## src/rtl/fan_rpm_if.sv

```systemverilog
// Fan tach / RPM telemetry bundle.
// master: the meter (samples tach, publishes rpm/rpm_valid/stall).
// slave : the fan side driving tach and the telemetry consumer.
interface fan_rpm_if;
   logic        tach_in;
   logic [15:0] rpm;
   logic        rpm_valid;
   logic        stall;

   modport master (input tach_in, output rpm, output rpm_valid, output stall);
   modport slave  (output tach_in, input rpm, input rpm_valid, input stall);
endinterface

```

## src/rtl/fan_rpm_meter.sv

```systemverilog
// Fan tachometer to RPM converter.
// Debounced falling edges of the tach line are counted over a fixed gate
// window, scaled by RPM_FACTOR and clamped to 16 bits once per window.
// Optional build macro FAN_RPM_AVG_EN: reports the mean of the last four
// window results (one extra cycle of latency); stall still tracks only the
// latest window.
module fan_rpm_meter #(
   parameter int CLK_FREQ       = 50_000_000,
   parameter int GATE_MS        = 1000,
   parameter int PULSES_PER_REV = 2,
   parameter int DEBOUNCE_CYC   = 500
) (
   input  logic      sys_clk,
   input  logic      sys_rst_n,
   fan_rpm_if.master bus
);
   localparam int GATE_CYC   = (CLK_FREQ / 1000) * GATE_MS;
   localparam int RPM_FACTOR = 60000 / (GATE_MS * PULSES_PER_REV);
   localparam int GATE_W     = (GATE_CYC > 1) ? $clog2(GATE_CYC) : 1;
   localparam int DEB_W      = $clog2(DEBOUNCE_CYC + 1);

   logic [1:0]        sync_q;
   logic              tach_s;
   logic              flt;
   logic              flt_d;
   logic [DEB_W-1:0]  deb_cnt;
   logic              fall;
   logic [GATE_W-1:0] gate_cnt;
   logic              gate_end;
   logic [15:0]       pulse_cnt;
   logic [15:0]       cnt_latch;
   logic              lat_v;
   logic [31:0]       prod;
   logic [15:0]       rpm_clamp;
   logic [15:0]       rpm_q;
   logic              rpm_valid_q;
   logic              stall_q;

   assign tach_s = sync_q[1];

   // two-flop synchroniser; idle level of the line is high
   always_ff @(posedge sys_clk or negedge sys_rst_n) begin
      if (!sys_rst_n) sync_q <= 2'b11;
      else            sync_q <= {sync_q[0], bus.tach_in};
   end

   // glitch filter: a new level must persist DEBOUNCE_CYC cycles to be taken
   always_ff @(posedge sys_clk or negedge sys_rst_n) begin
      if (!sys_rst_n) begin
         flt     <= 1'b1;
         deb_cnt <= '0;
      end else if (tach_s == flt) begin
         deb_cnt <= '0;
      end else if (deb_cnt == DEB_W'(DEBOUNCE_CYC - 1)) begin
         flt     <= tach_s;
         deb_cnt <= '0;
      end else begin
         deb_cnt <= deb_cnt + 1'b1;
      end
   end

   // registered falling-edge pulse of the filtered level
   always_ff @(posedge sys_clk or negedge sys_rst_n) begin
      if (!sys_rst_n) begin
         flt_d <= 1'b1;
         fall  <= 1'b0;
      end else begin
         flt_d <= flt;
         fall  <= flt_d & ~flt;
      end
   end

   assign gate_end = (gate_cnt == GATE_W'(GATE_CYC - 1));

   // free-running gate window counter
   always_ff @(posedge sys_clk or negedge sys_rst_n) begin
      if (!sys_rst_n)    gate_cnt <= '0;
      else if (gate_end) gate_cnt <= '0;
      else               gate_cnt <= gate_cnt + 1'b1;
   end

   // saturating pulse counter; a fall on the terminal cycle opens the next window
   always_ff @(posedge sys_clk or negedge sys_rst_n) begin
      if (!sys_rst_n) begin
         pulse_cnt <= '0;
         cnt_latch <= '0;
         lat_v     <= 1'b0;
      end else begin
         lat_v <= gate_end;
         if (gate_end) begin
            cnt_latch <= pulse_cnt;
            pulse_cnt <= fall ? 16'd1 : 16'd0;
         end else if (fall && pulse_cnt != 16'hFFFF) begin
            pulse_cnt <= pulse_cnt + 16'd1;
         end
      end
   end

   // 16 x factor fits in 32 bits for any factor up to 60000
   assign prod      = 32'(cnt_latch) * 32'(RPM_FACTOR);
   assign rpm_clamp = (prod > 32'h0000_FFFF) ? 16'hFFFF : prod[15:0];

`ifdef FAN_RPM_AVG_EN
   logic [15:0] hist0, hist1, hist2, hist3;
   logic        hist_v;
   logic        stall_s;
   logic [17:0] hist_sum;

   assign hist_sum = 18'(hist0) + 18'(hist1) + 18'(hist2) + 18'(hist3);

   // shift the newest clamped window result into the history
   always_ff @(posedge sys_clk or negedge sys_rst_n) begin
      if (!sys_rst_n) begin
         hist0   <= '0;
         hist1   <= '0;
         hist2   <= '0;
         hist3   <= '0;
         hist_v  <= 1'b0;
         stall_s <= 1'b0;
      end else begin
         hist_v <= lat_v;
         if (lat_v) begin
            hist0   <= rpm_clamp;
            hist1   <= hist0;
            hist2   <= hist1;
            hist3   <= hist2;
            stall_s <= (cnt_latch == 16'd0);
         end
      end
   end

   // publish the four-window mean together with the latest stall flag
   always_ff @(posedge sys_clk or negedge sys_rst_n) begin
      if (!sys_rst_n) begin
         rpm_q       <= '0;
         stall_q     <= 1'b0;
         rpm_valid_q <= 1'b0;
      end else begin
         rpm_valid_q <= hist_v;
         if (hist_v) begin
            rpm_q   <= 16'(hist_sum >> 2);
            stall_q <= stall_s;
         end
      end
   end
`else
   // publish the clamped result of the window just closed
   always_ff @(posedge sys_clk or negedge sys_rst_n) begin
      if (!sys_rst_n) begin
         rpm_q       <= '0;
         stall_q     <= 1'b0;
         rpm_valid_q <= 1'b0;
      end else begin
         rpm_valid_q <= lat_v;
         if (lat_v) begin
            rpm_q   <= rpm_clamp;
            stall_q <= (cnt_latch == 16'd0);
         end
      end
   end
`endif

   assign bus.rpm       = rpm_q;
   assign bus.rpm_valid = rpm_valid_q;
   assign bus.stall     = stall_q;
endmodule

```

## src/flat_wrapper.sv

```systemverilog
// flat-port wrapper written by rule: the top's interface ports become plain ports
module fan_rpm_meter_flat 
#(
   parameter int CLK_FREQ       = 50_000_000,
   parameter int GATE_MS        = 1000,
   parameter int PULSES_PER_REV = 2,
   parameter int DEBOUNCE_CYC   = 500
)
  (sys_clk, sys_rst_n, bus_tach_in, bus_rpm, bus_rpm_valid, bus_stall);
  fan_rpm_if bus_i ();
  input  logic sys_clk;
  input  logic sys_rst_n;
  input wire logic [$bits(bus_i.tach_in)-1:0] bus_tach_in;
  output wire logic [$bits(bus_i.rpm)-1:0] bus_rpm;
  output wire logic [$bits(bus_i.rpm_valid)-1:0] bus_rpm_valid;
  output wire logic [$bits(bus_i.stall)-1:0] bus_stall;
  assign bus_i.tach_in = bus_tach_in;
  assign bus_rpm = bus_i.rpm;
  assign bus_rpm_valid = bus_i.rpm_valid;
  assign bus_stall = bus_i.stall;
  fan_rpm_meter #(.CLK_FREQ(CLK_FREQ), .GATE_MS(GATE_MS), .PULSES_PER_REV(PULSES_PER_REV), .DEBOUNCE_CYC(DEBOUNCE_CYC)) u_core (.sys_clk(sys_clk), .sys_rst_n(sys_rst_n), .bus(bus_i));
endmodule
```

## config.mk

```make
export PLATFORM = ihp-sg13g2
export DESIGN_NAME = fan_rpm_meter_flat
export DESIGN_NICKNAME = d
export VERILOG_FILES = /design/src/rtl/fan_rpm_if.sv /design/src/rtl/fan_rpm_meter.sv /design/src/flat_wrapper.sv
export SDC_FILE = /design/constraint.sdc
export NUM_CORES = 1
export LEC_CHECK = 0
export BUFFER_PORTS_ARGS = -buffer_cell sg13g2_buf_4
export CORE_MARGIN = 18
export CORE_UTILIZATION = 63
export DETAILED_ROUTE_END_ITERATION = 10
export PLACE_DENSITY = 0.82
export SYNTH_ARGS = -nofsm -noshare
export SYNTH_HDL_FRONTEND = slang
export SYNTH_SLANG_ARGS = --single-unit
```

## constraint.sdc

```tcl
create_clock -name sys_clk -period 2.6 [get_ports sys_clk]
set_clock_uncertainty 0.2 [all_clocks]
set_input_delay 0.26 -clock sys_clk [delete_from_list [all_inputs] [get_ports sys_clk]]
set_output_delay 0.26 -clock sys_clk [all_outputs]
set_load 0.01 [all_outputs]
```

==> results of run 1 <==
-- critical path, stage by stage, from the launching register on --
cell	delay (ps)
sg13g2_dfrbpq_1	250
sg13g2_buf_1	160
sg13g2_nor2_1	260
sg13g2_and2_1	170
sg13g2_a22oi_1	100
sg13g2_and3_1	110
sg13g2_o21ai_1	100
sg13g2_a221oi_1	100
sg13g2_buf_2	120
sg13g2_a221oi_1	170
sg13g2_mux2_1	210
sg13g2_nor4_2	160
sg13g2_buf_2	130
sg13g2_buf_8	90
sg13g2_a21oi_1	70
-- layout by cell type, fill, tap and decap left out, types with 7 or more instances in the layout --
cell and count:
sg13g2_o21ai_1 90, sg13g2_inv_1 33, sg13g2_dfrbpq_1 90, sg13g2_buf_4 21
sg13g2_a21oi_1 56, sg13g2_nand3b_1 12, sg13g2_a21o_1 10, sg13g2_nor2_1 104
sg13g2_nand4_1 14, sg13g2_nand3_1 29, sg13g2_nand2_1 79, sg13g2_buf_1 96
sg13g2_xnor2_1 46, sg13g2_nor3_1 16, sg13g2_or2_1 13, sg13g2_and4_1 7
sg13g2_buf_8 17, sg13g2_a22oi_1 19, sg13g2_buf_2 17, sg13g2_xor2_1 28
sg13g2_nor4_1 8, sg13g2_nor2b_1 24, sg13g2_and2_1 24, sg13g2_a221oi_1 25
sg13g2_a21oi_2 9, sg13g2_nand2b_1 32
-- flip-flops by register name, indices dropped and copies added (netlist names) --
signal,flops
u_core.gate_cnt,26
u_core.bus.rpm,16
u_core.cnt_latch,16
u_core.pulse_cnt,16
u_core.deb_cnt,9
u_core.sync_q,2
u_core.bus.rpm_valid,1
u_core.bus.stall,1
u_core.fall,1
u_core.flt,1
u_core.flt_d,1
u_core.lat_v,1
-- routing by layer --
metal   track usage [%]  vias to the layer above  share of wire [%]
Metal1                -                     3185                  -
Metal2            26.64                     2944                 49
Metal3            15.10                      346                 43
Metal4           0.3719                       10                8.2
Metal5                0                        -               0.21
-- what timing repair did --
action / in CTS / in global routing
hold endpoints to repair: 2 / 0
setup buffers: 0 / 4
hold buffers: 2 / 0
resized for setup: 0 / 16
setup endpoints to repair: 0 / 16
-- cell type report --
| class | count | area share [%] |
|---|---|---|
| multi-input cells | 668 | 51.47 |
| repair buffers | 136 | 9.287 |
| clock inverters | 5 | 0.2111 |
| flip-flops and latches | 91 | 34.59 |
| inverters | 32 | 1.407 |
| clock buffers | 17 | 3.039 |
-- worst max path at each step --
stage | end | slack, ps | cells after the start
5_1_grt | u_core.bus.rpm[7] | -30 | 14
6_report | u_core.bus.rpm[2] | 80 | 14
4_1_cts | u_core.bus.rpm[2] | 10 | 13
3_5_place_dp | u_core.bus.rpm[4] | 40 | 13
3_3_place_gp | u_core.bus.rpm[4] | 90 | 13
2_1_floorplan | u_core.bus.rpm[8] | 370 | 13
-- cell families (layout without fill, tap and decap cells) --
logic type	after synthesis	after routing	share of synthesized area, %
simple gates	380	380	27.24
mux	5	5	0.7489
buf+inv	106	190	8.582
compound gates	209	209	17.76
xor+xnor	74	74	8.867
flops	91	91	36.80
-- per-stage QoR --
stage	area, µm²	setup slack, ps	setup TNS (ps)	hold WS, ps
after floorplan	12110	369.5	0	-16.42
after global placement	12360	91.54	0	-9.948
after detailed placement	12360	40.67	0	-9.010
after CTS	12810	13.50	0	7.451
after global routing	12890	-33.48	-175.4	14.16
final	12890	78.78	0	7.327
-- power groups by stage --
stage | Clock, mW | Combinational [mW] | Sequential [mW]
2_1_floorplan | 0 | 0.00510 | 1.91
3_3_place_gp | 0 | 0.0283 | 1.91
3_5_place_dp | 0 | 0.0299 | 1.91
4_1_cts | 0.839 | 0.0318 | 1.89
5_1_grt | 0.880 | 0.0349 | 1.89
6_report | 0.820 | 0.0312 | 1.89
==> summary by stage, run 1 <==
Placed design
The number of instances in the placed design is 921. The global placement routability congestion is 0.5189. Detailed placement ended at an HPWL of approximately 18000 µm. The count of port buffers added during placement is 20.

Timing
The highest achievable clock rate is between 300 and 400 MHz. The max-fanout violation count is 1. The clock period minus worst slack is around 2500 ps. The share of the clock period used by the worst path is a little over nine tenths. The relative slew slack is between 80 and 90%. The actual transition at the worst max-transition pin is approximately 290 ps. The final count of pins violating max slew is 0. Setup violations remaining at the end of the flow were counted as 0. The total count of hold-check failures in the final report is 0.

Drt
The number of remaining DRC errors is 0. The per-cell via count in the routed design is between 6 and 7. The number of optimization iterations in the first detailed-route pass is 4. The wire length on Metal3 is 9709 µm. The routed length per placed instance is 23.95 µm. Detailed routing placed a total of around 1900 µm of wire on Metal4. The vias after detailed routing is 6485. The starting DRC count in detailed routing is ~520. The number of nets with antenna violations after routing is 0. The wire length after detailed routing is between 20000 and 25000 µm. The wire length the detailed router placed on Metal2 is 11110 µm.

Clock tree
Counting along the longest clock path gives a buffer depth of 2. CTS saw just over 90 sinks. TritonCTS built the clock tree.

At the later pin of the worst-skew pair, clock insertion delay measures about 340 ps. The clock root buffer is sg13g2_buf_4. The number of clock buffers added by TritonCTS is 17. After clock tree synthesis, the clock-pin slew on the worst setup and hold paths is around 40 ps. The H-tree generated during clock tree synthesis spans 4 levels.

Cells and area
The total number of nets in the final design is around 950. The multi-input combinational cells in the finished layout cover a total of 0.006637 mm². The layout filler cell count is about 910.

The sequential standard cell area is approximately 0.0045 mm². The share of layout cells above drive strength 1 is approximately 8%. The diode insertion count for antenna repair is 0. The count of cells in the finished layout, fillers not included, comes to 949. The core occupancy in the finished layout is 68.55%. The signed area change from the synthesized netlist to the final layout is 6.440%.

Power and ir drop
Of the total power, combinational logic draws roughly 1.1%. For this design the ratio of total power to cell area is 212.7 mW/mm². The total leakage power is between 400 and 500 nW. The clock network power share is approximately 30%. The fraction of power spent switching nets is between 10% and 20%. The net switching power of the design is 374.7 µW. The internal power of the cells totals 2.368 mW. The final total power is 2.743 mW. The peak supply drop is between 2000 and 3000 µV. The register share of total power is 69.0%.

Logic synthesis
The synthesized flop and latch total is 91. The count of unique library cells instantiated by Yosys is 36. After synthesis, the mean cell area works out to roughly 14 µm². The mapped netlist covers 0.01211 mm².

The instance count of the mapped netlist is roughly 870. For this run, the number of Yosys warnings is 1. After synthesis, the cell types taking the most area are sg13g2_dfrbpq_1 37%, sg13g2_o21ai_1 6.7%, sg13g2_nor2_1 6.3%. The number of nets handed over by synthesis was 868.

The synthesized design spends more area on one cell type than any other, namely sg13g2_dfrbpq_1. The area fraction of the dominant cell type after synthesis is a little under two fifths. By count the netlist is led by 105 x sg13g2_nor2_1, 91 x sg13g2_dfrbpq_1, 90 x sg13g2_o21ai_1, 79 x sg13g2_nand2_1, 56 x sg13g2_a21oi_1.

The sequential fraction of the synthesis area is a little under two fifths. sg13g2_nor2_1 is the most common cell in the netlist. The most used flip-flop cell after synthesis is sg13g2_dfrbpq_1.

Worst setup path
The worst setup path is launched from a flip-flop. The critical path capture point type is a flip-flop. For the worst flop-to-flop path, the logic depth is 14. The reg-to-reg critical path endpoint is u_core.bus.rpm[2]. The worst register-to-register path has a setup slack of a little under 80 ps. The maximum fanout encountered on the critical timing path is 8. Data on the critical path is required at its endpoint by between 2000 and 3000 ps. The critical path starts at u_core.cnt_latch[7]. Data arrives at the worst endpoint at around 2500 ps. The critical path class is reg -> reg.

The launching point of the worst reg2reg path is u_core.cnt_latch[7].

Floorplan
The die covers 0.03051 mm². The die boundary height is about 170 µm. The design received a total of 0 well taps at floorplan. The row count is 36.

The area of the core is between 0.015 and 0.02 mm². 21 I/O pins were placed. The initial utilization of the core area, before any placement, comes to roughly 64%.

The floorplan die width is approximately 170 µm.

Global route
The first global-routing pass estimated between 30000 and 40000 µm of wire. After global routing the overflow that remains totals 0. Entering global routing, the biggest net connects 17 pins. The number of global-route vias before repair is slightly above 6k. The number of antenna violations at the first check in global routing is 0.

Global routing used around a tenth of the available tracks across all layers.

Min path
The min-delay analysis places its worst path in the category reg -> reg. The worst hold path passes through 0 cells. The worst hold path begins at u_core.sync_q[0]. The worst hold path endpoint is u_core.sync_q[1].

Run
Max-cap violations in this run came to 0.

Status
The run finished, with violations left. The checks that failed: fanout limit.
Note: power is estimated with default switching activity, not from simulation.
==> run 2: changes to the inputs <==
--- a/config.mk
+++ b/config.mk
@@ -5,11 +5,13 @@
 export SDC_FILE = /design/constraint.sdc
 export NUM_CORES = 1
 export LEC_CHECK = 0
+export ABC_AREA = 1
 export BUFFER_PORTS_ARGS = -buffer_cell sg13g2_buf_4
 export CORE_MARGIN = 18
-export CORE_UTILIZATION = 63
+export CORE_UTILIZATION = 62
 export DETAILED_ROUTE_END_ITERATION = 10
 export PLACE_DENSITY = 0.82
+export RECOVER_POWER = 25
 export SYNTH_ARGS = -nofsm -noshare
 export SYNTH_HDL_FRONTEND = slang
 export SYNTH_SLANG_ARGS = --single-unit
==> run 2 against run 1 <==
The run still ends with fanout limit unresolved. Sequential share of layout area grew 5.3 points. Worst setup slack lost 57 ps. Core utilization grew 1.9 points. Critical path type unchanged. Worst hold slack gained 28 ps. Combinational power shrank 4%.
==> summary by stage, run 2 <==
Cells and area
In the final layout, the multi-input gates occupy 0.004970 mm². The total number of nets in the final design is between 800 and 900. The repair_antennas step left the layout with diodes totalling 0. After the flow finishes, the layout carries non-filler instances totaling approximately 800.

The register containing the most flip-flops in the final layout is u_core.gate_cnt. Once layout is done, the placed cells without fillers occupy approximately 0.011 mm². In the layout the commonest cells are 96 x sg13g2_inv_1, 96 x sg13g2_nor2_1, 82 x sg13g2_dfrbpq_1. Relative to the synthesized area, the layout overhead comes to 10.17%. Summing all flip-flop and latch instances after layout gives ~0.0045 mm². The register with the most flip-flops in the layout has 26 of them. The share of layout cells above drive strength 1 is between 10% and 20%. Fill cells in the final layout number between 700 and 800.

Logic synthesis
The synthesized netlist devotes about a third of its cell area to simple gates. The count of unique library cells instantiated by Yosys is 32. The synthesized design contains 91 register bits. By area the synthesized netlist is led by sg13g2_dfrbpq_1 44%, sg13g2_nor2_1 7.1%, sg13g2_xnor2_1 6.1%. The share of the synthesized area in compound gates (AO/OA/AOI/OAI) is 8.249%. The dominant synthesized flop cell is sg13g2_dfrbpq_1. The instance count of the mapped netlist is 730. The count of warnings emitted by yosys is 1. The synthesized area is about 0.010 mm². Averaged over all synthesized cells, the footprint is 13.95 µm². The most numerous cell in the Yosys netlist is sg13g2_nor2_1. The multiplexer share of the synthesized area is less than 1%. By count the netlist is led by 100 x sg13g2_nor2_1, 91 x sg13g2_dfrbpq_1, 91 x sg13g2_inv_1, 85 x sg13g2_nand2_1, 56 x sg13g2_a21oi_1. The net count after synthesis is between 700 and 800. Summed over all instances, the cell type with the most area after synthesis is sg13g2_dfrbpq_1.

Of the synthesized area, sequential elements account for between 40% and 50%. In this run the biggest area consumer among cell types represents 43.78% of the synthesized area. The xor and xnor area share after synthesis is under 10%.

By area, the combinational part of the netlist is dominated by simple AND/OR/NAND/NOR gates.

Global route
Entering global routing, the biggest net connects 17 pins. The number of antenna violations at the first check in global routing is 0. The first-pass GRT wire length is approximately 25000 µm.

Global routing consumed, over all layers together, between 7 and 8% of the routing resources. The number of global-route vias before repair was around 4.5k. The global-route congestion overflow total is 0.

Timing
The sum of negative setup slack is 0 ps. At the pin with the least slew margin, the transition time is between 300 and 400 ps. The worst path uses 99.18% of the clock period. The relative slew slack is between 80% and 90%.

The max-fanout violation count was 1. The final worst hold slack is approximately 35 ps. The final count of pins violating max slew is 0.

The clock period minus worst slack is approximately 2600 ps. Setup violations remaining at the end of the flow were counted as 0. Setup repair after global routing could not meet its margin everywhere.

The total count of hold-check failures in the final report is 0. Based on the critical path, the design can be clocked at up to a little under 400 MHz.

Worst setup path
The maximum single-stage delay on the critical path is approximately 240 ps. The endpoint arrival time on the critical path is 2600 ps. The kind of start point of the critical path is a flip-flop. The launch point of the critical path is u_core.cnt_latch[3]. In this run the register-to-register setup slack is between 20 and 25 ps. For the worst setup path, the data required time is 2620 ps. The slowest cell on the critical path is sg13g2_dfrbpq_2. The worst register-to-register path ends at u_core.bus.rpm[1]. In this run the critical register-to-register path is launched from u_core.cnt_latch[3]. The category of cells accounting for the largest share of critical-path delay is simple AND/OR/NAND/NOR gates. The cell that appears most often on the critical path is sg13g2_nand2_2. The buffering stage count on the worst path with inverters included is 4. The critical path capture point type is a flip-flop. The number of cells on the worst reg-to-reg path is 24. The critical path goes through inv_8 > nand2_2 > buf_1 > a21oi_1 > xnor2_1 > xnor2_1 > buf_1 > nand2_1 > a21oi_2 > nand3_1 > nand2_2 > nand2_2 > nand2_2 > nand2_2 > nand2_2 > nand2_2 > xnor2_1 > nor2b_2 > nand3_1 > nor2_2 > nand2_2 > buf_8 > nand2_2 > nand2_1. The maximum fanout encountered on the critical timing path is 8. The critical path class is reg -> reg.

Clock tree
The CTS tree is built. The clock root buffer is sg13g2_buf_4. The number of buffers added by the clock tree synthesis step is 17. After clock tree synthesis, the clock-pin slew on the worst setup and hold paths is 40 ps. CTS built an H-tree with a depth of 4.

The longest clock path from root to sink contains 2 buffers. The number of clock sinks is 91. The latest clock arrival within the worst-skew pair is 340 ps.

Floorplan
The effective utilization at floorplan is between 60 and 70%. The floorplan die width is 164.2 µm. In this run the vertical extent of the chip is 164.2 µm. The initialized floorplan defines 33 standard-cell rows. The floorplan step defined a die boundary enclosing 0.02695 mm².

The area of the core is approximately 0.016 mm². The I/O pin count is 21. The inserted tap cell count is 0.

Run
The number of maximum-capacitance constraint violations is 0.

Power and ir drop
VDD sags by at most about 2200 µV. The power density over the cells is 244.5 mW/mm². The total leakage power is between 300 and 400 nW.

Placed design
Buffers placed on the I/O ports in this run total 20. The number of instances in the placed design is between 700 and 800. Routability-driven placement finished with a final weighted congestion of 0.4429. After detailed placement, the total cell area comes to ~0.010 mm². The HPWL after detailed placement is between 10000 and 15000 µm.

Drt
The number of optimization iterations in the first detailed-route pass is 4. The wire length after detailed routing is 14820 µm. The number of nets with antenna violations after routing is 0. In the routed design, unresolved DRC markers number 0. The starting DRC count in detailed routing is around 280. After detailed routing, the average wire length per cell comes to about 18 µm.

Dividing the detail-routed via count by the number of cells gives 5.764. The vias after detailed routing is between 4k and 5k.

Status
The run finished, with violations left. The final reports fail on fanout limit.

Min path
The path class of the tightest hold or removal check is reg -> reg. The worst hold path terminates at u_core.fall. The worst hold path depth is 1.

The worst hold path begins at u_core.flt_d.
run 2: final cells by class:
type / instances / area share [%]
Sequential cell: 91 / 39.88
Clock buffer: 17 / 3.493
Multi-Input combinational cell: 520 / 44.30
Timing Repair Buffer: 83 / 7.149
Inverter: 96 / 4.933
Clock inverter: 5 / 0.2426
run 2: where the power goes:
part	switching [mW]	internal, mW	total [mW]
sequential	0.00167	1.89	1.89
clock	0.353	0.470	0.823
combinational	0.0217	0.00828	0.0301
total	0.376	2.37	2.74
run 2: layer usage:
layer / vias to the layer above / wire length (µm) / GRT usage [%]
Metal4: 0 / 618 / 0
Metal1: 2543 / - / -
Metal5: - / 0 / 0
Metal3: 110 / 5592 / 10.99
Metal2: 2027 / 8614 / 20.70
run 2: per-stage QoR:
stage	power, mW	setup WS (ps)	util (%)
after floorplan	1.915	241.8	-
after global placement	1.938	98.33	65.76
after detailed placement	1.939	-49.89	65.76
after CTS	2.769	23.55	68.75
after global routing	2.824	-192.0	70.44
final	2.743	21.36	70.44
run 2: how the worst max path moves through the flow:
stage                                     to  slack, ps  cells after the start
after global placement    u_core.bus.rpm[14]        100                     23
final                      u_core.bus.rpm[1]         20                     24
after detailed placement  u_core.bus.rpm[14]        -50                     23
after floorplan           u_core.bus.rpm[10]        240                     25
after CTS                 u_core.bus.rpm[14]         20                     24
after global routing       u_core.bus.rpm[1]       -190                     26
run 2: cells by family (layout without fill, tap and decap cells):
kind of cell    after synthesis  after routing
simple gates                376            376
buf+inv                     119            201
flops                        91             91
compound gates               88             88
xor+xnor                     54             54
mux                           2              2
run 2: repair_timing:
action,4_1_cts,5_1_grt
hold buffers,3,0
setup buffers,1,21
resized for setup,1,31
endpoints found under the hold margin,7,0
endpoints found under the setup margin,15,26
pin swaps,1,13
cloned,0,0
==> run 3: changes to the inputs <==
--- a/config.mk
+++ b/config.mk
@@ -7,10 +7,12 @@
 export LEC_CHECK = 0
 export ABC_AREA = 1
 export BUFFER_PORTS_ARGS = -buffer_cell sg13g2_buf_4
+export CAP_MARGIN = 15
 export CORE_MARGIN = 18
-export CORE_UTILIZATION = 62
+export CORE_UTILIZATION = 63
+export CTS_BUF_LIST = sg13g2_buf_4 sg13g2_buf_8
 export DETAILED_ROUTE_END_ITERATION = 10
-export PLACE_DENSITY = 0.82
+export PLACE_DENSITY = 0.83
 export RECOVER_POWER = 25
 export SYNTH_ARGS = -nofsm -noshare
 export SYNTH_HDL_FRONTEND = slang
==> run 3 against run 2 <==
The flow finishes with violations (fanout limit, setup timing). Sequential share of layout area decreased by 0.31 points. Cell count grew 1.2%. Combinational power fell by 5%. Critical path type unchanged. Worst setup slack got worse by 48 ps. First-iteration DRC count grew 23%. Die area shrank 1.2%. Largest cell class unchanged. Core utilization up 1.0 points. Sequential power hardly changed.
==> summary by stage, run 3 (synthesis gave the netlist of run 2 again) <==
Worst setup path
In this run the register-to-register setup slack is -30 ps. The worst register-to-register path begins at u_core.cnt_latch[2]. The slowest stage of the critical path is the sg13g2_dfrbpq_2 cell. At the worst endpoint, the required time is around 2600 ps. The critical path goes through inv_2 > nand2_2 > nand2_2 > xnor2_1 > xnor2_1 > xnor2_1 > buf_1 > buf_1 > buf_1 > buf_1 > buf_1 > buf_1 > buf_1 > buf_1 > buf_1 > buf_1 > buf_1 > buf_1 > buf_1 > a22oi_1 > o21ai_1 > a21oi_1 > nor2b_2 > nor2b_1. The endpoint identified for the worst register-to-register timing path is u_core.bus.rpm[7]. Among the stages of the critical path, the cell type that occurs most often is sg13g2_buf_1. The maximum single-stage delay on the critical path is approximately 210 ps. The critical path capture point type is a flip-flop. Of all nets on the critical path, the largest fanout is 5. For the worst setup path, the data arrival time is ~2600 ps. The category of cells accounting for the largest share of critical-path delay is buffers and inverters. The worst setup path is launched from a flip-flop. The buffering stage count on the worst path with inverters included is 14. The path depth of the worst reg2reg path is 24. By startpoint and endpoint, the worst setup path is classified as reg -> reg.

Timing
The relative slew slack is between 70% and 80%. The worst path uses 101.0% of the clock period. Setup slack on the critical path of the routed design comes to -26.56 ps.

The total count of hold-check failures in the final report is 0. The max-fanout violation count is 1. The actual transition at the worst max-transition pin is ~550 ps. For the finished layout, the period the worst path requires is 2627 ps. Setup violations remaining at the end of the flow were counted as 1.

The highest achievable clock rate is around 380 MHz. Setup repair after global routing could not meet its margin everywhere. The final count of pins violating max slew is 0.

Clock tree
The clock drives 91 sinks. The clock tree buffer depth is 2. The clock transition time at the flip-flop clock pins of the worst setup and hold paths is 40 ps. The H-tree depth reported by CTS is 4.

TritonCTS created 17 clock buffers. The latest clock arrival within the worst-skew pair is around 340 ps. TritonCTS built the clock tree. The clock root buffer is sg13g2_buf_4.

Floorplan
21 I/O pins were placed. Tap insertion was completed with 0 tapcells. For this configuration, the core starts out at a cell density of about 64%. The floorplan die area is 0.02661 mm².

The die boundary height is about 160 µm. The floorplan die width is approximately 160 µm. The core region is 0.01581 mm².

The row count is 33.

Global route
The number of antenna violations at the first check in global routing is 0. Global routing used under 10% of the available tracks across all layers. The number of global-route vias before repair was about 4.6k. The maximum number of pins on one net before global-route repair is 17. For this run the aggregate overflow at the end of global routing stands at 0. The first-pass GRT wire length is approximately 26000 µm.

Cells and area
The number of antenna diodes in the final layout is 0. In the final layout, the multi-input gates occupy between 0.004 and 0.005 mm². The layout filler cell count is approximately 710. The share of layout cells above drive strength 1 is 13.63%. The most common library cell in the layout ignoring fill and taps is sg13g2_inv_1. The total number of nets in the final design is 822. The flip-flop count of the largest register after layout is 26. The register containing the most flip-flops in the final layout is u_core.gate_cnt. The sequential standard cell area is ~0.0045 mm². Leaving out fill and tap cells, the most frequent cells in the layout are 95 x sg13g2_inv_1, 93 x sg13g2_nor2_1, 85 x sg13g2_dfrbpq_1. The post-route cell area is 0.01129 mm².

Relative to the synthesized area, the layout overhead comes to 10.90%.

Placed design
Before CTS, the worst setup slack after placement is -25.24 ps. The global placement routability congestion is around 0.44. The placed instances occupy a cell area of 0.01050 mm². Detailed placement ended at an HPWL of roughly 12000 µm. The count of port buffers added during placement is 20.

Min path
The worst hold path endpoint is u_core.sync_q[1]. The origin of the worst min-delay path is u_core.sync_q[0]. The worst hold path depth is 0. The min-delay analysis places its worst path in the category reg -> reg.

Drt
Wires add up to 15840 µm. In the routed layout, each cell is associated on average with a via count of 5.906. The routed length per placed instance is approximately 19 µm. The starting DRC count in detailed routing is roughly 340.

The number of nets with antenna violations after routing is 0. Before antenna repair, the detailed router went through 4 iterations. The final route contains 4855 vias. After detailed routing, the number of remaining DRC violations is 0.

Power and ir drop
Across the VDD grid, the largest voltage drop is slightly above 4000 µV. In this run the static leakage power is 356.8 nW. The power density over the cells is roughly 240 mW/mm².

Run
The tool flagged a number of max-cap violations equal to 0.

Status
The run finished, with violations left. The final reports fail on fanout limit, setup timing.
[run 3: cell count changes in the layout (fill, tap and decap cells not counted), moves of 3 or more]
cell and delta:
sg13g2_dfrbpq_2 -3, sg13g2_nor2_2 +3, sg13g2_buf_1 +10, sg13g2_dfrbpq_1 +3
sg13g2_nor2_1 -3
[run 3: per-layer routing]
layer / wire (µm) / GRT usage, % / vias to the layer above
Metal1: - / - / 2567
Metal5: 1 / 0 / -
Metal4: 870 / 0 / 2
Metal2: 8599 / 21.31 / 2130
Metal3: 6366 / 11.79 / 156
[run 3: cell type report]
cell class / instances / area share (%)
Clock inverter: 5 / 0.2410
Timing Repair Buffer: 93 / 7.664
Sequential cell: 91 / 39.57
Clock buffer: 17 / 3.470
Multi-Input combinational cell: 520 / 44.14
Inverter: 96 / 4.916
[run 3: worst max-delay path by stage]
| stage | depth (start not counted) | startpoint | to | slack (ps) |
|---|---|---|---|---|
| after global placement | 23 | u_core.cnt_latch[3] | u_core.bus.rpm[13] | 110 |
| final | 24 | u_core.cnt_latch[2] | u_core.bus.rpm[7] | -30 |
| after CTS | 24 | u_core.cnt_latch[7] | u_core.bus.rpm[10] | 7 |
| after global routing | 24 | u_core.cnt_latch[2] | u_core.bus.rpm[7] | -240 |
| after floorplan | 25 | u_core.cnt_latch[3] | u_core.bus.rpm[10] | 240 |
| after detailed placement | 23 | u_core.cnt_latch[3] | u_core.bus.rpm[11] | -30 |
[run 3: where the power goes]
group | switching, mW | internal [mW] | total (mW)
registers | 0.00161 | 1.89 | 1.89
clock network | 0.351 | 0.470 | 0.821
logic | 0.0217 | 0.00691 | 0.0287
[run 3: per-stage QoR]
stage / instances / hold WS (ps) / power, mW / utilization (%) / TNS [ps]
floorplan: 730 / -16.42 / 1.915 / - / 0
detailed placement: 766 / -10.57 / 1.939 / 66.45 / -164.3
finish: 822 / 2.728 / 2.740 / 71.44 / -26.56
CTS: 789 / 6.293 / 2.758 / 69.21 / 0
global placement: 766 / -1.551 / 1.938 / 66.45 / 0
global route: 822 / 9.283 / 2.811 / 71.44 / -2336
[run 3: what timing repair did]
item	CTS	global route
pin swaps	0	23
endpoints found under the hold margin	1	0
gates cloned	0	0
setup endpoints to repair	13	24
hold buffers	1	0
setup buffers	0	34
resized for setup	1	31
